`src/rtl/register_file_sb_if.sv`:
```
// Decode-stage register file bus: writeback, issue and the two operand read ports.
// The master is the pipeline; the slave is the register file.
interface register_file_sb_if #(
  parameter int unsigned DATA_WIDTH = 32,
  parameter int unsigned ADDR_WIDTH = 5
);
  logic                  w_en;
  logic [ADDR_WIDTH-1:0] waddr;
  logic [DATA_WIDTH-1:0] data_in;
  logic                  issue_en;
  logic [ADDR_WIDTH-1:0] issue_addr;
  logic [ADDR_WIDTH-1:0] rd_addr_rs;
  logic [ADDR_WIDTH-1:0] rd_addr_rt;
  logic [DATA_WIDTH-1:0] data_out_rs;
  logic [DATA_WIDTH-1:0] data_out_rt;
  logic                  busy_rs;
  logic                  busy_rt;
  logic [ADDR_WIDTH:0]   pending_cnt;

  modport master (
    output w_en, waddr, data_in, issue_en, issue_addr, rd_addr_rs, rd_addr_rt,
    input  data_out_rs, data_out_rt, busy_rs, busy_rt, pending_cnt
  );

  modport slave (
    input  w_en, waddr, data_in, issue_en, issue_addr, rd_addr_rs, rd_addr_rt,
    output data_out_rs, data_out_rt, busy_rs, busy_rt, pending_cnt
  );
endinterface

```
`src/rtl/register_file_sb.sv`:
```
// Two-read/one-write register file with a per-register pending scoreboard,
// optional hardwired zero register, writeback bypass and a pending-register count.
module register_file_sb #(
  parameter int unsigned DATA_WIDTH = 32,
  parameter int unsigned ADDR_WIDTH = 5,
  parameter int unsigned ZERO_REG   = 1,
  parameter int unsigned BYPASS     = 1,
  parameter int unsigned RESET_MODE = 0
) (
  input logic               clock,
  input logic               reset,
  register_file_sb_if.slave bus
);

  localparam int unsigned DEPTH  = 2 ** ADDR_WIDTH;
  localparam int unsigned CNT_W  = ADDR_WIDTH + 1;
  localparam int unsigned NPORTS = 2;
  localparam logic [ADDR_WIDTH-1:0] ZERO_ADDR = '0;

  logic [DATA_WIDTH-1:0] mem [DEPTH];
  logic [DEPTH-1:0]      busy;
  logic [DEPTH-1:0]      busy_next;
  logic [CNT_W-1:0]      cnt;

  logic wr_ok;
  logic issue_ok;
  logic cnt_inc;
  logic cnt_dec;

  logic [ADDR_WIDTH-1:0] raddr [NPORTS];
  logic [DATA_WIDTH-1:0] rdata [NPORTS];
  logic                  rbusy [NPORTS];

  // Accesses aimed at a hardwired zero register are dropped entirely.
  assign wr_ok    = bus.w_en     && !((ZERO_REG != 0) && (bus.waddr == ZERO_ADDR));
  assign issue_ok = bus.issue_en && !((ZERO_REG != 0) && (bus.issue_addr == ZERO_ADDR));

  // A register only enters the count when it was idle; a same-address write never
  // retires an issue landing on the same edge.
  assign cnt_inc = issue_ok && !busy[bus.issue_addr];
  assign cnt_dec = wr_ok && busy[bus.waddr] && !(issue_ok && (bus.issue_addr == bus.waddr));

  // Scoreboard next state: clear on writeback, then set on issue so set wins.
  always_comb begin
    busy_next = busy;
    if (wr_ok) begin
      busy_next[bus.waddr] = 1'b0;
    end
    if (issue_ok) begin
      busy_next[bus.issue_addr] = 1'b1;
    end
  end

  // Storage, scoreboard and pending count; reset overrides any same-cycle traffic.
  always_ff @(posedge clock) begin
    if (reset) begin
      for (int unsigned i = 0; i < DEPTH; i++) begin
        mem[i] <= (RESET_MODE == 1) ? DATA_WIDTH'(i) : '0;
      end
      busy <= '0;
      cnt  <= '0;
    end else begin
      if (wr_ok) begin
        mem[bus.waddr] <= bus.data_in;
      end
      busy <= busy_next;
      cnt  <= cnt + CNT_W'(cnt_inc) - CNT_W'(cnt_dec);
    end
  end

  assign raddr[0] = bus.rd_addr_rs;
  assign raddr[1] = bus.rd_addr_rt;

  // Independent combinational read ports with writeback forwarding and zero override.
  always_comb begin
    for (int unsigned p = 0; p < NPORTS; p++) begin
      rdata[p] = mem[raddr[p]];
      rbusy[p] = busy[raddr[p]];
      if ((BYPASS != 0) && wr_ok && (bus.waddr == raddr[p])) begin
        rdata[p] = bus.data_in;
        rbusy[p] = issue_ok && (bus.issue_addr == raddr[p]);
      end
      if ((ZERO_REG != 0) && (raddr[p] == ZERO_ADDR)) begin
        rdata[p] = '0;
        rbusy[p] = 1'b0;
      end
    end
  end

  assign bus.data_out_rs = rdata[0];
  assign bus.data_out_rt = rdata[1];
  assign bus.busy_rs     = rbusy[0];
  assign bus.busy_rt     = rbusy[1];
  assign bus.pending_cnt = cnt;

endmodule

```
`src/flat_wrapper.sv`:
```
// flat-port wrapper written by rule: the top's interface ports become plain ports
module register_file_sb_flat 
#(
  parameter int unsigned DATA_WIDTH = 32,
  parameter int unsigned ADDR_WIDTH = 5,
  parameter int unsigned ZERO_REG   = 1,
  parameter int unsigned BYPASS     = 1,
  parameter int unsigned RESET_MODE = 0
)
  (clock, reset, bus_w_en, bus_waddr, bus_data_in, bus_issue_en, bus_issue_addr, bus_rd_addr_rs, bus_rd_addr_rt, bus_data_out_rs, bus_data_out_rt, bus_busy_rs, bus_busy_rt, bus_pending_cnt);
  register_file_sb_if #(.DATA_WIDTH(DATA_WIDTH), .ADDR_WIDTH(ADDR_WIDTH)) bus_i ();
  input logic clock;
  input logic reset;
  input wire logic [$bits(bus_i.w_en)-1:0] bus_w_en;
  input wire logic [$bits(bus_i.waddr)-1:0] bus_waddr;
  input wire logic [$bits(bus_i.data_in)-1:0] bus_data_in;
  input wire logic [$bits(bus_i.issue_en)-1:0] bus_issue_en;
  input wire logic [$bits(bus_i.issue_addr)-1:0] bus_issue_addr;
  input wire logic [$bits(bus_i.rd_addr_rs)-1:0] bus_rd_addr_rs;
  input wire logic [$bits(bus_i.rd_addr_rt)-1:0] bus_rd_addr_rt;
  output wire logic [$bits(bus_i.data_out_rs)-1:0] bus_data_out_rs;
  output wire logic [$bits(bus_i.data_out_rt)-1:0] bus_data_out_rt;
  output wire logic [$bits(bus_i.busy_rs)-1:0] bus_busy_rs;
  output wire logic [$bits(bus_i.busy_rt)-1:0] bus_busy_rt;
  output wire logic [$bits(bus_i.pending_cnt)-1:0] bus_pending_cnt;
  assign bus_i.w_en = bus_w_en;
  assign bus_i.waddr = bus_waddr;
  assign bus_i.data_in = bus_data_in;
  assign bus_i.issue_en = bus_issue_en;
  assign bus_i.issue_addr = bus_issue_addr;
  assign bus_i.rd_addr_rs = bus_rd_addr_rs;
  assign bus_i.rd_addr_rt = bus_rd_addr_rt;
  assign bus_data_out_rs = bus_i.data_out_rs;
  assign bus_data_out_rt = bus_i.data_out_rt;
  assign bus_busy_rs = bus_i.busy_rs;
  assign bus_busy_rt = bus_i.busy_rt;
  assign bus_pending_cnt = bus_i.pending_cnt;
  register_file_sb #(.DATA_WIDTH(DATA_WIDTH), .ADDR_WIDTH(ADDR_WIDTH), .ZERO_REG(ZERO_REG), .BYPASS(BYPASS), .RESET_MODE(RESET_MODE)) u_core (.clock(clock), .reset(reset), .bus(bus_i));
endmodule
```
`config.mk`:
```
export PLATFORM = ihp-sg13g2
export DESIGN_NAME = register_file_sb_flat
export DESIGN_NICKNAME = d
export VERILOG_FILES = /design/src/rtl/register_file_sb_if.sv /design/src/rtl/register_file_sb.sv /design/src/flat_wrapper.sv
export SDC_FILE = /design/constraint.sdc
export NUM_CORES = 2
export LEC_CHECK = 0
export BUFFER_PORTS_ARGS = -buffer_cell sg13g2_buf_4
export CAP_MARGIN = 40
export CELL_PAD_IN_SITES_DETAIL_PLACEMENT = 1
export CELL_PAD_IN_SITES_GLOBAL_PLACEMENT = 1
export CORE_MARGIN = 24
export CORE_UTILIZATION = 54
export CTS_BUF_LIST = sg13g2_buf_8
export DETAILED_ROUTE_END_ITERATION = 8
export PLACE_DENSITY_LB_ADDON = 0.1
export SYNTH_ARGS = -nofsm -noshare
export SYNTH_HDL_FRONTEND = slang
export SYNTH_SLANG_ARGS = --single-unit
```
`constraint.sdc`:
```
create_clock -name clock -period 1.58 [get_ports clock]
set_input_delay 0.158 -clock clock [delete_from_list [all_inputs] [get_ports clock]]
set_output_delay 0.158 -clock clock [all_outputs]
set_load 0.02 [all_outputs]
```
# [Yosys cells after proc, flatten, opt, wreduce, memory -nomap -nowiden]
# Memories as Yosys holds them, arrays and structs flattened.
# Cells that the tools add are included.
[totals] elab_cells=70 reg_bits=38 inputBits=56 out_inout_bits=72 memories=1 ramBits=1024
[classes] reduce_logical=21 n_mux=30 n_lt_le_gt_ge=6 eq_ne=5 add_sub_neg=2 n_bitwise=3
[memory_table] name="u_core.mem" depth=32 width=32 rd=2 rd_clocked_by_memory_dff=0 wr=32 line_no="register_file_sb.sv:20" rtl="logic [DATA_WIDTH-1:0] mem [DEPTH];"
[op_table] cell="$mux 32" n=7
[op_table] cell="$and 32x32->32" n=1
[op_table] cell="$not 32->32" n=1
[op_table] cell="$or 32x32->32" n=1
[op_table] cell="$reduce_or 32->1" n=1
[op_table] cell="$eq 5x5->1" n=5
[op_table] cell="$lt 5x6->1 const B" n=4
[op_table] cell="$bmux 1 s5" n=4
[op_table] cell="$logic_not 5->1" n=4
[op_table] cell="$mux 1" n=16
[op_table] cell="$logic_and 1x1->1" n=12
[op_table] cell="$demux 1 s5" n=2
[op_table] cell="$ge 5x1->1 const B" n=2
[op_table] cell="$add 6x1->6" n=1
[op_table] cell="$sub 6x1->6" n=1
[op_table] cell="$mux 5" n=1
[op_table] cell="$logic_not 1->1" n=4

# [Depth between registers and ports, before layout]
[depth] ltp_word=9 mapped_depth=12 ltp_nobuf=8

# [Worst setup path before layout]
# OpenSTA, ideal clock, no wires.
[synth_path] kind="input-to-output" from="in bus_rd_addr_rs[2]" to="out bus_data_out_rs[10]" n_path_buf=3 cell_stages=7 slack_ns=0.056 t_arrival_ns=1.366 cell_sequence="buf_2 buf_2 buf_2 mux4_1 mux2_1 mux4_1 mux2_1"
[synth_between] elab_chain_cells=4 word_cells_on_any_way=6 classes_between="eq/ne: 1; mux: 2; reduce/logical: 2; memory: 1"
[synth_lines] element="start: declaration" line_no="flat_wrapper.sv:19" rtl="input wire logic [$bits(bus_i.rd_addr_rs)-1:0] bus_rd_addr_rs;"
[synth_lines] element="parallel branches: the longest is 3 deep, another holds $mem_v2 32x32"
[synth_lines] element="$mux 32 *" line_no="register_file_sb.sv:83" rtl="if ((ZERO_REG != 0) && (raddr[p] == ZERO_ADDR)) begin"
[synth_lines] element="end: declaration" line_no="flat_wrapper.sv:21" rtl="output wire logic [$bits(bus_i.data_out_rs)-1:0] bus_data_out_rs;"
# Every way passes the cells marked *.

==> impl_metrics.sql <==
INSERT INTO impl_metrics (metric_group, metric, value, unit) VALUES
('run_status', 'run_status', 'finished with violations', ''),
('run_status', 'failed_checks', 'fanout limit, setup timing', ''),
('grt', 'grt.overflow.total', '0', ''),
('worst_hold_path', 'hold_path.class', 'input port to register', ''),
('clock_tree', 'cts.reportedPaths.clkPinSlew', '40', 'ps'),
('placement', 'dpl_cell_area', '123000', 'µm²'),
('sta', 'least_setup_slack_across_all_paths_after_layout', '-212', 'ps'),
('grt', 'grt_start_max_net_pins', '17', ''),
('route', 'metal2_length', '155000', 'µm'),
('worst_setup_path', 'crit_family', 'multiplexers', ''),
('layout', 'syn_to_final_growth', '24.3', '%'),
('layout', 'finalNonFillerCells', '7079', ''),
('worst_setup_path', 'critPathBufInv', '2', ''),
('sta', 'slew-limit-headroom', '0.844', ''),
('sta', 'tightest_slew', '391', 'ps'),
('grt', 'first_global_vias', '49000', ''),
('route', 'route.antenna.remaining_nets', '0', ''),
('sta', 'finalSetupViolCount', '66', ''),
('floorplanning', 'core', '191000', 'µm²'),
('floorplanning', 'die_height', '488', 'µm'),
('sta', 'post-route-min-period', '1790', 'ps'),
('layout', 'nets', '7133', ''),
('clock_tree', 'tritoncts', 'built', ''),
('synth', 'yosysTopAreaCellShare', '0.482', ''),
('clock_tree', 'htree_num_levels', '5', ''),
('grt', 'antenna_found_initial', '0', ''),
('run', 'max-cap-violations', '0', ''),
('pwr', 'worst_ir_drop_on_vdd', '0.00858', 'V'),
('clock_tree', 'clk_latency', '480', 'ps'),
('placement', 'dp_worst_setup_slack', '-234', 'ps'),
('synth', 'post_synth_instance_area', '105000', 'µm²'),
('route', 'route.detailed.drc', '0', ''),
('grt', 'grtUsageTotal', '0.166', ''),
('clock_tree', 'cts_inserted_buffers', '178', ''),
('sta', 'final_max_slew_viol_count', '0', ''),
('sta', 'timing.final.hold_violations', '0', ''),
('layout', 'layout.core_utilization', '0.680', ''),
('sta', 'max_freq', '0.558', 'GHz'),
('route', 'wl_metal3', '139000', 'µm'),
('layout', 'diodes', '0', ''),
('synth', 'post_synth_inst_count', '5158', ''),
('clock_tree', 'maximum_clock_path_buffer_count', '4', ''),
('worst_setup_path', 'timing.critical_path.fanout_max', '3', ''),
('floorplanning', 'ios', '128', ''),
('clock_tree', 'clock_sink_count', '1029', ''),
('synth', 'synth_area_leaders', 'sg13g2_dfrbpq_1 (48%), sg13g2_mux4_1 (21%), sg13g2_a22oi_1 (10%)', ''),
('worst_setup_path', 'worstPathCellList', 'mux4_1, mux4_1, nand2b_1, o21ai_1, buf_2, o21ai_1, buf_4', ''),
('synth', 'netlist_top_cells_count', 'sg13g2_dfrbpq_1 (1029), sg13g2_inv_1 (1011), sg13g2_a22oi_1 (984)', ''),
('synth', 'yosys.cell_types.count', '37', ''),
('route', 'wl_metal4', '21100', 'µm'),
('synth', 'most_used_dff_post_synth', 'sg13g2_dfrbpq_1', ''),
('layout', 'final_layout_size_suffix_gt1_frac', '0.199', ''),
('floorplanning', 'placement_rows', '115', ''),
('synth', 'synth-seq-cells', '1029', ''),
('floorplanning', 'tap-cell-count', '0', ''),
('worst_setup_path', 'crit_arrival', '1630', 'ps'),
('sta', 'fanout_violations', '1', ''),
('synth', 'avgSynthCellArea', '20.3', 'µm²'),
('floorplanning', 'die_w', '488', 'µm'),
('sta', 'tns', '-6670', 'ps'),
('route', 'detailedRoute.firstIterationViolations', '3977', ''),
('placement', 'io_buffers', '127', ''),
('clock_tree', 'ctsRootBufferMaster', 'sg13g2_buf_8', ''),
('synth', 'synth_seq_area_share', '0.482', ''),
('sta', 'rsz0062_at_grt', 'yes', ''),
('sta', 'hold_ws', '72.8', 'ps'),
('layout', 'design_area', '130000', 'µm²'),
('route', 'wire_per_inst', '44.5', 'µm'),
('placement', 'placed_cells_incl_taps', '6773', ''),
('pwr', 'power_per_cell_area', '439', 'nW/µm²'),
('pwr', 'overall_power_after_layout', '57.1', 'mW');
[routing by layer]
metal | vias up | part of all wire | global-route usage
Metal1 | 22700 | - | -
Metal5 | - | 0.0011 | 0.000313
Metal2 | 24000 | 0.49 | 0.400
Metal4 | 46 | 0.067 | 0.0138
Metal3 | 2322 | 0.44 | 0.263
[final timing paths]
check,slack [ps],endpoint,cells past startpoint,from
setup reg to reg,40,u_core.bus.pending_cnt[1],12,u_core.busy[29]
hold reg to reg,310,u_core.mem[3][16],2,u_core.mem[3][16]
hold / removal,70,u_core.busy[7],4,bus_issue_addr[0]
setup / recovery,-210,bus_data_out_rt[9],7,u_core.mem[24][9]
[sequential cells by signal, summed over array words and instances (netlist names)]
register and cells:
u_core.mem 992, u_core.busy 31, u_core.bus.pending_cnt 6
[cells by family (layout without fill, tap and decap cells)]
logic type                count (synthesis)  count (layout)  share of synthesized area
other                                     1            1029                  0.0000694
xor gates and xnor gates                 25              25                    0.00347
muxes                                   779             779                      0.243
buffers and inverters                  1684            2577                      0.114
and+or+nand+nor                         390             390                     0.0302
DFF                                    1029            1029                      0.482
AOI/OAI and AO/OA                      1250            1250                      0.127
[power by group]
group          switching [mW]  internal [mW]
clock network            7.23           8.38
logic                    2.83           2.99
registers               0.121           35.5
total                    10.2           46.9
[worst reg2reg max path, delay by kind of cell, from the launching register on]
kind / cells / stage delay, ps
muxes: 2 / 260
AOI/OAI and AO/OA: 1 / 110
DFF: 1 / 200
buffers and inverters: 4 / 360
and+or+nand+nor: 5 / 520
[what timing repair did]
| item | CTS | global route |
|---|---|---|
| pin swaps | 49 | 58 |
| hold endpoints to repair | 215 | 0 |
| setup buffers | 63 | 45 |
| endpoints found under the setup margin | 66 | 72 |
| gates resized for setup | 330 | 104 |
| hold buffers | 36 | 0 |
[cell usage in the layout, fill, tap and decap left out, types with 2 or more instances in the layout]
| cell type | synthesis | layout |
|---|---|---|
| sg13g2_tiehi | 1 | 1029 |
| sg13g2_and2_1 | 13 | 12 |
| sg13g2_buf_8 | 13 | 455 |
| sg13g2_buf_4 | 112 | 266 |
| sg13g2_nor2_1 | 50 | 49 |
| sg13g2_nor3_1 | 7 | 7 |
| sg13g2_or2_1 | 4 | 4 |
| sg13g2_a21o_1 | 2 | 2 |
| sg13g2_inv_2 | 3 | 4 |
| sg13g2_mux2_2 | 0 | 19 |
| sg13g2_mux2_1 | 213 | 194 |
| sg13g2_a221oi_1 | 34 | 34 |
| sg13g2_buf_2 | 235 | 214 |
| sg13g2_a21oi_2 | 1 | 23 |
| sg13g2_nor2b_1 | 21 | 17 |
| sg13g2_a22oi_1 | 984 | 984 |
| sg13g2_nand2b_1 | 38 | 38 |
| sg13g2_a21oi_1 | 73 | 51 |
| sg13g2_inv_1 | 1011 | 1013 |
| sg13g2_dfrbpq_1 | 1029 | 670 |
| sg13g2_and3_1 | 3 | 3 |
| sg13g2_nor2_2 | 2 | 3 |
| sg13g2_nand3b_1 | 5 | 5 |
| sg13g2_o21ai_1 | 155 | 155 |
| sg13g2_nand2_1 | 209 | 209 |
| sg13g2_xnor2_1 | 13 | 13 |
| sg13g2_nor2b_2 | 1 | 5 |
| sg13g2_or3_1 | 2 | 2 |
| sg13g2_nand3_1 | 18 | 18 |
| sg13g2_nor4_2 | 0 | 4 |
| sg13g2_nor4_1 | 6 | 2 |
| sg13g2_nand4_1 | 7 | 7 |
| sg13g2_buf_1 | 309 | 537 |
| sg13g2_dfrbpq_2 | 0 | 359 |
| sg13g2_and4_1 | 3 | 3 |
| sg13g2_mux4_1 | 566 | 566 |
| sg13g2_xor2_1 | 12 | 12 |
| sg13g2_buf_16 | 1 | 52 |
| sg13g2_dlygate4sd3_1 | 0 | 36 |
| sg13g2_and2_2 | 1 | 2 |
[area by class of cell]
class | instances | area [µm²]
clock buffers | 179 | 4220
clock inverters | 3 | 16.3
fillers | 11100 | 61200
inverters | 1014 | 5530
multi-input cells | 2444 | 42500
flip-flops and latches | 1029 | 51100
tie cells | 1029 | 7470
repair buffers | 1381 | 19200
Power figures use the tool's default switching activity.
